[config.mk]
export PLATFORM = ihp-sg13g2
export DESIGN_NAME = bht_write_ctrl
export DESIGN_NICKNAME = d
export VERILOG_FILES = /design/src/rtl/bht_write_ctrl.sv
export SDC_FILE = /design/constraint.sdc
export NUM_CORES = 1
export LEC_CHECK = 0
export BUFFER_PORTS_ARGS = -buffer_cell sg13g2_buf_2
export CAP_MARGIN = 5
export CORE_ASPECT_RATIO = 1.75
export CORE_UTILIZATION = 40
export DETAILED_ROUTE_END_ITERATION = 12
export PLACE_DENSITY = 0.64
export SLEW_MARGIN = 40
export SYNTH_ARGS = -nofsm -noshare
export SYNTH_HDL_FRONTEND = slang
export SYNTH_SLANG_ARGS = --single-unit
[constraint.sdc]
create_clock -name CLK -period 1.15 [get_ports CLK]
set_input_delay 0.1725 -clock CLK [delete_from_list [all_inputs] [get_ports CLK]]
set_output_delay 0.1725 -clock CLK [all_outputs]
set_load 0.03 [all_outputs]
[src/rtl/bht_write_ctrl.sv]
// Single write port of the branch history table: clears the table after
// reset/invalidate, then arbitrates counter updates against queued allocations.
module bht_write_ctrl (
    input  logic        CLK,
    input  logic        nrst,
    input  logic        inv_all,
    input  logic        alloc_valid,
    input  logic [3:0]  alloc_set,
    input  logic [5:0]  alloc_tag,
    input  logic [9:0]  alloc_target,
    input  logic        alloc_jump,
    output logic        alloc_ready,
    input  logic        upd_valid,
    input  logic [3:0]  upd_set,
    input  logic [1:0]  upd_way,
    input  logic [18:0] upd_entry,
    input  logic        upd_taken,
    output logic        ht_we,
    output logic [5:0]  ht_waddr,
    output logic [18:0] ht_wdata,
    output logic        init_busy
);

    typedef enum logic {S_INIT, S_RUN} state_t;

    typedef struct packed {
        logic [3:0] set;
        logic [5:0] tag;
        logic [9:0] target;
        logic       jump;
    } alloc_req_t;

    state_t                 state;
    logic [5:0]             init_idx;
    alloc_req_t [1:0]       fifo_q;
    logic [1:0]             count;
    logic [15:0][1:0]       ptr;

    alloc_req_t             req;
    alloc_req_t             head;
    logic                   upd_go;
    logic                   push;
    logic                   pop;
    logic [1:0]             push_slot;
    logic [1:0]             ctr_nxt;

    assign alloc_ready = (state == S_RUN) && (count != 2'd2);
    assign init_busy   = (state == S_INIT);

    assign req       = '{set: alloc_set, tag: alloc_tag, target: alloc_target, jump: alloc_jump};
    assign head      = fifo_q[0];
    assign upd_go    = upd_valid && upd_entry[18];
    assign push      = alloc_valid && alloc_ready;
    assign pop       = (state == S_RUN) && !upd_go && (count != 2'd0);
    // A simultaneous pop frees slot 0 before the new entry lands.
    assign push_slot = count - {1'b0, pop};

    always_comb begin
        ctr_nxt = upd_entry[1:0];
        if (upd_taken) begin
            if (upd_entry[1:0] != 2'b11) ctr_nxt = upd_entry[1:0] + 2'd1;
        end else begin
            if (upd_entry[1:0] != 2'b00) ctr_nxt = upd_entry[1:0] - 2'd1;
        end
    end

    always_ff @(posedge CLK or negedge nrst) begin
        if (!nrst) begin
            state    <= S_INIT;
            init_idx <= '0;
            fifo_q   <= '0;
            count    <= '0;
            ptr      <= '0;
            ht_we    <= 1'b0;
            ht_waddr <= '0;
            ht_wdata <= '0;
        end else if (inv_all) begin
            state    <= S_INIT;
            init_idx <= '0;
            count    <= '0;
            ptr      <= '0;
            ht_we    <= 1'b0;
        end else begin
            case (state)
                S_INIT: begin
                    ht_we    <= 1'b1;
                    ht_waddr <= init_idx;
                    ht_wdata <= '0;
                    init_idx <= init_idx + 6'd1;
                    if (init_idx == 6'd63) state <= S_RUN;
                end
                S_RUN: begin
                    ht_we <= 1'b0;
                    if (upd_go) begin
                        ht_we    <= 1'b1;
                        ht_waddr <= {upd_set, upd_way};
                        ht_wdata <= {upd_entry[18:2], ctr_nxt};
                    end else if (pop) begin
                        ht_we          <= 1'b1;
                        ht_waddr       <= {head.set, ptr[head.set]};
                        ht_wdata       <= {1'b1, head.tag, head.target,
                                           head.jump ? 2'b11 : 2'b01};
                        ptr[head.set]  <= ptr[head.set] + 2'd1;
                    end
                    if (pop)  fifo_q[0]            <= fifo_q[1];
                    if (push) fifo_q[push_slot[0]] <= req;
                    count <= count + {1'b0, push} - {1'b0, pop};
                end
                default: state <= S_INIT;
            endcase
        end
    end

endmodule

==> impl_metrics.env, run 1 <==
export IMPL_reg2reg_depth=8
export IMPL_clock_path_buffers=2
export IMPL_grt_pass1_wl_um=32900
export IMPL_synthDistinctLibCells=30
export IMPL_cts_buffers=17
export IMPL_drtIter0Drc=338
export IMPL_num_antenna_cells=0
export IMPL_antenna_found_initial=0
export IMPL_grt_setup_unrepaired="true"
export IMPL_drc_errors=0
export IMPL_r2r_start="fifo_q[17]"
export IMPL_finalCriticalPeriod_ps=1220
export IMPL_gp_congestion=0.506
export IMPL_crit_chain="buf_8 > mux2_1 > buf_2 > nor2_2 > or4_1 > buf_4 > mux2_1 > o21ai_1"
export IMPL_dr_pass1_iters=4
export IMPL_die_x_um=155
export IMPL_fmax_ghz=0.819
export IMPL_finalPower_mw=8.74
export IMPL_routed_wl_um=21300
export IMPL_die_h_um=245
export IMPL_finalClockSkew_ps=4.46
export IMPL_synth_compound_area_share_pct=10.0
export IMPL_required_ps=1320
export IMPL_dpl_hpwl_um=16800
export IMPL_path_class="reg2reg"
export IMPL_tapCellCount=0
export IMPL_fin_nets=806
export IMPL_io_buffer_count=79
export IMPL_critPathLaunchType="register"
export IMPL_avgSynthCellArea_um2=18.4
export IMPL_worstHoldPathCells=2
export IMPL_layout_commonest_cell="buf_2"
export IMPL_cap_violations=0
export IMPL_timing_hold_ws_ps=70.2
export IMPL_critical_path_max_stage_delay_ps=210
export IMPL_synth_top_cell_area_share_pct=53.0
export IMPL_cts_tree="built"
export IMPL_yosys_area_share_simple_pct=16.7
export IMPL_viasPerCell=6.25
export IMPL_critPathSlowestCell="or4_1"
export IMPL_end_kind="register"
export IMPL_finalSetupViolations=27
export IMPL_area_growth_pct=30.2
export IMPL_grt_max_degree=17
export IMPL_synth_comb_area_leader="simple AND/OR/NAND/NOR gates"
export IMPL_dieArea_mm2=0.0380
export IMPL_r2r_setup_slack_ps=-70
export IMPL_ys_ff_latch=109
export IMPL_status="finished with violations"
export IMPL_ys_top_cells_by_area="dfrbpq_1 53%, mux2_1 11%, o21ai_1 5.4%"
export IMPL_num_io_pins=80
export IMPL_synth_xor_xnor_area_share_pct=1.01
export IMPL_final_layout_size_suffix_gt1_share_pct=31.7
export IMPL_cts_num_sinks=109
export IMPL_wl_per_cell_um=28.2
export IMPL_start_util_pct=40.6
export IMPL_synth_area_mm2=0.0101
export IMPL_yosysSeqAreaShare_pct=53.0
export IMPL_fin_ws_ps=-71.0
export IMPL_power_density_mw_per_mm2=666
export IMPL_worst_slew_pin_slew_ps=239
export IMPL_period_share_pct=106
export IMPL_core_mm2=0.0248
export IMPL_root_buffer="buf_8"
export IMPL_vias=4717
export IMPL_yosys_area_top_type="dfrbpq_1"
export IMPL_max_slew_margin_pct=90.5
export IMPL_synth_area_mux_share_pct=12.9
export IMPL_grt_pass1_vias=4714
export IMPL_cts_hold_buf=0
export IMPL_ys_warn_count=1
export IMPL_clock_latency_ps=300
export IMPL_failed_checks="max-fanout violations, negative setup slack"
export IMPL_critical_path_arrival_ps=1390
export IMPL_synth_nets=599
export IMPL_min_delay_start="inv_all"
export IMPL_final_cell_mix="112 x buf_2, 103 x dfrbpq_1, 74 x buf_1"
export IMPL_grt_util_all_layers_pct=7.62
export IMPL_slew_violations=0
export IMPL_cp_common_cell="mux2_1"
export IMPL_hold_viol=0
export IMPL_syn_inst=547
export IMPL_worst_r2r_endpoint="ht_waddr[0]"
export IMPL_holdPathEnd="count[1]"
export IMPL_drv_fanout=1
export IMPL_power_static_leakage_nw=830
export IMPL_ir_drop_v=0.0158
export IMPL_ant_nets=0
export IMPL_min_path_type="in2reg"
export IMPL_htreeDepth=4
export IMPL_clk_pin_slew_ps=30
export IMPL_globalRoute_totalOverflow=0
export IMPL_core_rowCount=55
export IMPL_critPathMaxFanout=7
==> worst max-delay path, delay by kind of cell (launching register included) <==
family	cells	cell delay, ps
buffers and inverters	3	290
and+or+nand+nor	2	240
AOI/OAI and AO/OA	1	80
muxes	2	280
DFF	1	200
==> power breakdown <==
group	internal [mW]	switching (mW)
Combinational	0.183	0.213
Clock	2.09	1.06
Sequential	5.17	0.0202
==> how the worst max path moves through the flow <==
stage | from | to | slack (ps) | cells past startpoint
final | fifo_q[17] | ht_waddr[0] | -70 | 8
after global routing | fifo_q[17] | ptr[29] | -120 | 7
after CTS | fifo_q[17] | ptr[7] | -50 | 7
after detailed placement | upd_entry[18] | ht_wdata[16] | -300 | 10
after global placement | upd_entry[18] | ptr[14] | -100 | 7
after floorplan | count[0] | ptr[1] | -6 | 7
==> logic make-up after synthesis <==
family	count (synthesis)
AOI/OAI and AO/OA	105
buffers and inverters	70
xor gates and xnor gates	7
DFF	109
and+or+nand+nor	191
muxes	65
==> what timing repair did <==
item | 4_1_cts | 5_1_grt
setup endpoints to repair | 52 | 89
setup buffers | 9 | 14
pin swaps | 16 | 30
gates resized for setup | 37 | 63
==> metal layers <==
| metal | up-vias | share of wire [%] | wire length, µm | GRT usage, % |
|---|---|---|---|---|
| Metal5 | - | 0 | 0 | 0 |
| Metal3 | 137 | 38 | 8170 | 10.5 |
| Metal2 | 2177 | 58 | 12300 | 21.0 |
| Metal1 | 2403 | - | - | - |
| Metal4 | 0 | 3.8 | 803 | 0.0349 |
==> synthesized netlist by cell type, drive strengths merged <==
cell / instances
xor2: 6
xnor2: 1
buf: 46
or4: 2
inv: 24
a22oi: 24
nor4: 4
nor2: 31
nand3: 32
and2: 15
mux4: 6
a21oi: 17
or2: 1
nor3: 18
a21o: 2
a221oi: 2
nand4: 6
mux2: 59
dfrbpq: 109
and3: 1
o21ai: 60
nand2b: 15
nand2: 51
nor2b: 15
==> layout make-up <==
class,instances,area [µm²]
inverters,24,143
clock inverters,3,16.3
clock buffers,17,749
repair buffers,234,2550
flip-flops and latches,109,5350
fillers,1352,11700
multi-input cells,368,4310
==> flip-flops by register name, summed over array words and instances (netlist names) <==
register / count
state: 1
fifo_q: 42
ht_we: 1
count: 2
ht_waddr: 6
ht_wdata: 19
init_idx: 6
ptr: 32
==> through the flow <==
step                worst slack (ps)  instances  instance area [µm²]  util [%]  setup TNS, ps
finish                         -71.0        755                13100      52.8           -992
global route                    -118        755                13100      52.8          -3660
CTS                            -52.1        741                12600      50.9           -635
detailed placement              -300        712                11600      46.8          -6730
global placement               -98.6        711                11600      46.8          -2640
floorplan                      -6.33        547                10100         -          -15.6
(Power assumes the default switching activity.)
==> inputs of run 2 (changes only) <==
--- a/config.mk
+++ b/config.mk
@@ -10,7 +10,6 @@
 export CORE_ASPECT_RATIO = 1.75
 export CORE_UTILIZATION = 40
 export DETAILED_ROUTE_END_ITERATION = 12
-export PLACE_DENSITY = 0.64
 export SLEW_MARGIN = 40
 export SYNTH_ARGS = -nofsm -noshare
 export SYNTH_HDL_FRONTEND = slang
==> run 2 against run 1 <==
Utilization fell by 0.26 points. The run still ends with max-fanout violations, negative setup slack unresolved. Sequential power barely moved. Combinational power fell by 1%. Worst setup slack got worse by 0.93 ps. Sequential cell count did not move. Wire length rose by 2.0%. Maximum frequency barely moved. Largest cell class unchanged. Highest routed layer is now Metal5. Clock power barely moved. Design area fell by 0.50%.
==> impl_metrics.env, run 2 (synthesis gave the netlist of run 1 again) <==
export IMPL_status="finished with violations"
export IMPL_failed_checks="max-fanout violations, negative setup slack"
export IMPL_required_ps=1320
export IMPL_max_slew_margin_pct=90.3
export IMPL_timing_hold_ws_ps=70.9
export IMPL_swShare_pct=14.9
export IMPL_endpoint="ptr[15]"
export IMPL_place_inst=703
export IMPL_reg_top3="fifo_q: 42 flops, ptr: 32 flops, ht_wdata: 19 flops"
export IMPL_fin_util_pct=52.6
export IMPL_largest_register_ffs=42
export IMPL_globalRoute_totalOverflow=0
export IMPL_seqPwrFrac_pct=59.4
export IMPL_cp_depth=8
export IMPL_drtIter0Drc=316
export IMPL_cts_tree="built"
export IMPL_clk_pin_slew_ps=30
export IMPL_core_mm2=0.0248
export IMPL_path_class="reg2reg"
export IMPL_dr_wl_metal4_um=1300
export IMPL_vias=4764
export IMPL_period_share_pct=106
export IMPL_ir_drop_v=0.0128
export IMPL_fin_tns_setup_ps=-1010
export IMPL_ant_nets=0
export IMPL_critical_path_max_stage_delay_ps=210
export IMPL_power_density_mw_per_mm2=670
export IMPL_critPathMaxFanout=8
export IMPL_min_delay_start="alloc_target[9]"
export IMPL_clockPowerShare_pct=36.2
export IMPL_worst_r2r_endpoint="ptr[15]"
export IMPL_cp_common_cell="buf_8"
export IMPL_layout_commonest_cell="buf_2"
export IMPL_grt_util_all_layers_pct=7.78
export IMPL_crit_chain="buf_8 > buf_8 > mux2_1 > mux4_1 > xor2_1 > buf_8 > nor2_1 > nor3_1"
export IMPL_fmax_ghz=0.818
export IMPL_grt_max_degree=17
export IMPL_power_static_leakage_nw=836
export IMPL_drv_fanout=1
export IMPL_r2r_start="fifo_q[17]"
export IMPL_viasPerCell=6.36
export IMPL_wl_per_cell_um=29.0
export IMPL_finalSetupViolations=33
export IMPL_dieArea_mm2=0.0380
export IMPL_worst_slew_pin_slew_ps=244
export IMPL_htreeDepth=4
export IMPL_worst_path_buf_inv=3
export IMPL_postLayoutCellArea_mm2=0.0131
export IMPL_fin_nets=800
export IMPL_die_h_um=245
export IMPL_regMostFlops="fifo_q"
export IMPL_cts_num_sinks=109
export IMPL_wl_metal2_um=12000
export IMPL_reg2reg_depth=8
export IMPL_root_buffer="buf_8"
export IMPL_grt_pass1_vias=4761
export IMPL_cts_buffers=17
export IMPL_critPathLaunch="fifo_q[17]"
export IMPL_grt_pass1_wl_um=33300
export IMPL_path_delay_family="multiplexers"
export IMPL_p_int_mw=7.44
export IMPL_finalClockSkew_ps=10.5
export IMPL_pwr_share_comb_pct=4.5
export IMPL_cap_violations=0
export IMPL_dp_slack_ps=-147
export IMPL_start_util_pct=40.6
export IMPL_hold_viol=0
export IMPL_r2r_setup_slack_ps=-70
export IMPL_num_antenna_cells=0
export IMPL_clock_latency_ps=300
export IMPL_dpl_hpwl_um=17000
export IMPL_antenna_found_initial=0
export IMPL_io_buffer_count=79
export IMPL_fin_ws_ps=-71.9
export IMPL_core_rowCount=55
export IMPL_slew_violations=0
export IMPL_num_io_pins=80
export IMPL_gp_congestion=0.516
export IMPL_tapCellCount=0
export IMPL_min_path_type="in2reg"
export IMPL_critical_path_arrival_ps=1390
export IMPL_p_switching_mw=1.30
export IMPL_final_cell_mix="111 x buf_2, 104 x dfrbpq_1, 67 x buf_1"
export IMPL_grt_setup_unrepaired="true"
export IMPL_drc_errors=0
export IMPL_finalCriticalPeriod_ps=1220
export IMPL_die_x_um=155
export IMPL_routed_wl_um=21800
export IMPL_clock_path_buffers=2
export IMPL_dr_pass1_iters=4
export IMPL_finalPower_mw=8.75
export IMPL_wl_metal3_um=8400
export IMPL_critPathSlowestCell="dfrbpq_2"
export IMPL_instances_no_fill=749
export IMPL_area_growth_pct=29.5
export IMPL_critPathLaunchType="register"
export IMPL_fillers=1364
export IMPL_place_area_mm2=0.0117
export IMPL_end_kind="register"
export IMPL_final_layout_size_suffix_gt1_share_pct=27.9
[run 2: cell count changes in the layout (fill, tap and decap cells not counted), moves of 5 or more]
cell,change
nor3_2,-6
nand2_2,-8
a21oi_2,-10
nor2_1,+5
buf_8,+9
nor3_1,+6
a21oi_1,+10
buf_4,-8
nor2_2,-5
nand2_1,+8
buf_1,-7
[run 2: worst min-delay path by stage]
stage               slack [ps]         end  cells past startpoint
floorplan                  260  fifo_q[10]                      2
global placement           270  fifo_q[14]                      2
detailed placement         280  fifo_q[10]                      2
CTS                         30  fifo_q[26]                      2
global route                10  fifo_q[31]                      2
finish                      70  fifo_q[31]                      2
[run 2: layout make-up]
cell class,instances,area (µm²),area share [%]
flip-flops and latches,109,5350,41.0
multi-input cells,368,4160,31.9
repair buffers,228,2630,20.2
clock buffers,17,749,5.74
inverters,24,149,1.14
clock inverters,3,16.3,0.125
[run 2: power by group through the flow]
stage          clock (mW)  sequential (mW)  combinational (mW)
6_report             3.16             5.19               0.392
5_1_grt              3.36             5.19               0.424
4_1_cts              3.22             5.19               0.378
3_5_place_dp            0             5.24               0.374
3_3_place_gp            0             5.24               0.368
2_1_floorplan           0             5.25               0.140
[run 2: timing repair]
item | 4_1_cts | 5_1_grt
hold buffers | 0 | 0
setup buffers | 16 | 10
setup endpoints to repair | 74 | 94
resized for setup | 23 | 46
pin swaps | 12 | 22
[run 2: layer usage]
layer	track usage (%)	up-vias	part of all wire [%]
Metal1	-	2393	-
Metal2	21.3	2219	55
Metal3	10.6	149	39
Metal4	0.280	3	6.0
Metal5	0	-	0.15
==> inputs of run 3 (changes only) <==
--- a/config.mk
+++ b/config.mk
@@ -10,6 +10,7 @@
 export CORE_ASPECT_RATIO = 1.75
 export CORE_UTILIZATION = 40
 export DETAILED_ROUTE_END_ITERATION = 12
+export RECOVER_POWER = 25
 export SLEW_MARGIN = 40
 export SYNTH_ARGS = -nofsm -noshare
 export SYNTH_HDL_FRONTEND = slang
==> run 3 against run 2 <==
Clock power about the same. Utilization down 0.18 points. Final cell count unchanged. Sequential cell count unchanged. Worst setup slack worse by 6.7 ps. First-iteration DRC count up 3.2%. Count of clock-buffer cells in the layout unchanged. The run still ends with max-fanout violations, negative setup slack unresolved. Combinational power down 3%.
==> impl_metrics.env, run 3 (synthesis gave the netlist of run 1 again) <==
export IMPL_ir_drop_v=0.0128
export IMPL_gp_congestion=0.516
export IMPL_wl_per_cell_um=28.9
export IMPL_regMostFlops="fifo_q"
export IMPL_cp_common_cell="buf_8"
export IMPL_globalRoute_totalOverflow=0
export IMPL_critPathSlowestCell="dfrbpq_2"
export IMPL_dr_wl_metal4_um=1370
export IMPL_fmax_ghz=0.814
export IMPL_clock_latency_ps=300
export IMPL_dpl_hpwl_um=17000
export IMPL_grt_pass1_vias=4761
export IMPL_viasPerCell=6.28
export IMPL_dieArea_mm2=0.0380
export IMPL_dr_pass1_iters=4
export IMPL_start_util_pct=40.6
export IMPL_fillers=1370
export IMPL_cts_buffers=17
export IMPL_fin_nets=800
export IMPL_dp_slack_ps=-147
export IMPL_seq_area_mm2=0.00535
export IMPL_wl_metal3_um=8360
export IMPL_worst_path_buf_inv=3
export IMPL_crit_chain="buf_8 > buf_8 > mux2_1 > mux4_1 > xor2_1 > buf_8 > nor2_1 > nor3_1"
export IMPL_grt_setup_unrepaired="true"
export IMPL_finalSetupViolations=32
export IMPL_critPathLaunchType="register"
export IMPL_period_share_pct=107
export IMPL_grt_max_degree=17
export IMPL_hold_viol=0
export IMPL_cts_hold_buf=0
export IMPL_critical_path_max_stage_delay_ps=210
export IMPL_drc_errors=0
export IMPL_io_buffer_count=79
export IMPL_cap_violations=0
export IMPL_cts_num_sinks=109
export IMPL_critPathMaxFanout=8
export IMPL_routed_wl_um=21700
export IMPL_wl_metal2_um=12000
export IMPL_final_cell_mix="104 x dfrbpq_1, 104 x buf_2, 76 x buf_1"
export IMPL_slew_violations=0
export IMPL_root_buffer="buf_8"
export IMPL_failed_checks="max-fanout violations, negative setup slack"
export IMPL_multi_input_area_mm2=0.00416
export IMPL_die_h_um=245
export IMPL_clk_pin_slew_ps=30
export IMPL_finalClockSkew_ps=12.6
export IMPL_path_class="reg2reg"
export IMPL_postLayoutCellArea_mm2=0.0130
export IMPL_clock_path_buffers=2
export IMPL_grt_pass1_wl_um=33300
export IMPL_critical_path_arrival_ps=1390
export IMPL_place_area_mm2=0.0117
export IMPL_grt_util_all_layers_pct=7.78
export IMPL_fin_ws_ps=-78.6
export IMPL_htreeDepth=4
export IMPL_reg_top3="fifo_q: 42 flops, ptr: 32 flops, ht_wdata: 19 flops"
export IMPL_finalCriticalPeriod_ps=1230
export IMPL_power_density_mw_per_mm2=672
export IMPL_end_kind="register"
export IMPL_final_layout_size_suffix_gt1_share_pct=26.7
export IMPL_cts_tree="built"
export IMPL_power_static_leakage_nw=836
export IMPL_num_io_pins=80
export IMPL_core_rowCount=55
export IMPL_die_x_um=155
export IMPL_num_antenna_cells=0
export IMPL_timing_hold_ws_ps=70.8
export IMPL_tapCellCount=0
export IMPL_drtIter0Drc=326
export IMPL_area_growth_pct=29.1
export IMPL_core_mm2=0.0248
export IMPL_worst_slew_pin_slew_ps=295
export IMPL_required_ps=1320
export IMPL_status="finished with violations"
export IMPL_fin_tns_setup_ps=-1050
export IMPL_path_delay_family="multiplexers"
export IMPL_antenna_found_initial=0
export IMPL_vias=4704
export IMPL_max_slew_margin_pct=88.2
export IMPL_drv_fanout=1
export IMPL_ant_nets=0
export IMPL_min_path_type="in2reg"
export IMPL_largest_register_ffs=42
## run 3: changes by cell type in the layout (fill, tap and decap cells not counted)
cell   delta
buf_1     +9
buf_2     -7
buf_8     -2
## run 3: what timing repair did
action	in CTS	in global routing
setup buffers	16	10
resized for setup	23	46
pin swaps	12	22
gates cloned	0	0
setup endpoints to repair	74	94
## run 3: report_power, final
group	total, mW	internal (mW)	switching, mW
Clock	3.17	2.09	1.08
Combinational	0.382	0.174	0.208
Sequential	5.19	5.17	0.0207
## run 3: worst paths after layout
path,slack [ps],startpoint,endpoint,cells after the start
setup / recovery,-80,fifo_q[17],ptr[15],8
max in group asynchronous,230,nrst,ht_wdata[15],4
min in group asynchronous,300,nrst,ptr[17],1
hold reg to reg,280,ht_wdata[0],ht_wdata[0],2
setup reg to reg,-80,fifo_q[17],ptr[15],8
hold / removal,70,alloc_target[9],fifo_q[31],2
## run 3: layout make-up
cell class / count / share of cell area (%)
clock buffer: 17 / 5.76
clock inverter: 3 / 0.125
inverter: 24 / 1.14
multi-input combinational: 368 / 32.0
sequential: 109 / 41.1
timing repair buffer: 228 / 19.9
## run 3: layer usage
metal   up-vias  global-route usage [%]  part of all wire (%)
Metal1     2388                       -                     -
Metal2     2162                    21.3                    55
Metal3      154                    10.6                    39
Metal4        0                   0.280                   6.3
Metal5        -                       0                     0
## run 3: through the flow
| step | std cells | util [%] | total power [mW] |
|---|---|---|---|
| global route | 749 | 52.4 | 8.97 |
| finish | 749 | 52.4 | 8.74 |
| global placement | 702 | 47.1 | 5.60 |
| CTS | 739 | 51.0 | 8.79 |
| floorplan | 547 | - | 5.39 |
| detailed placement | 703 | 47.1 | 5.61 |
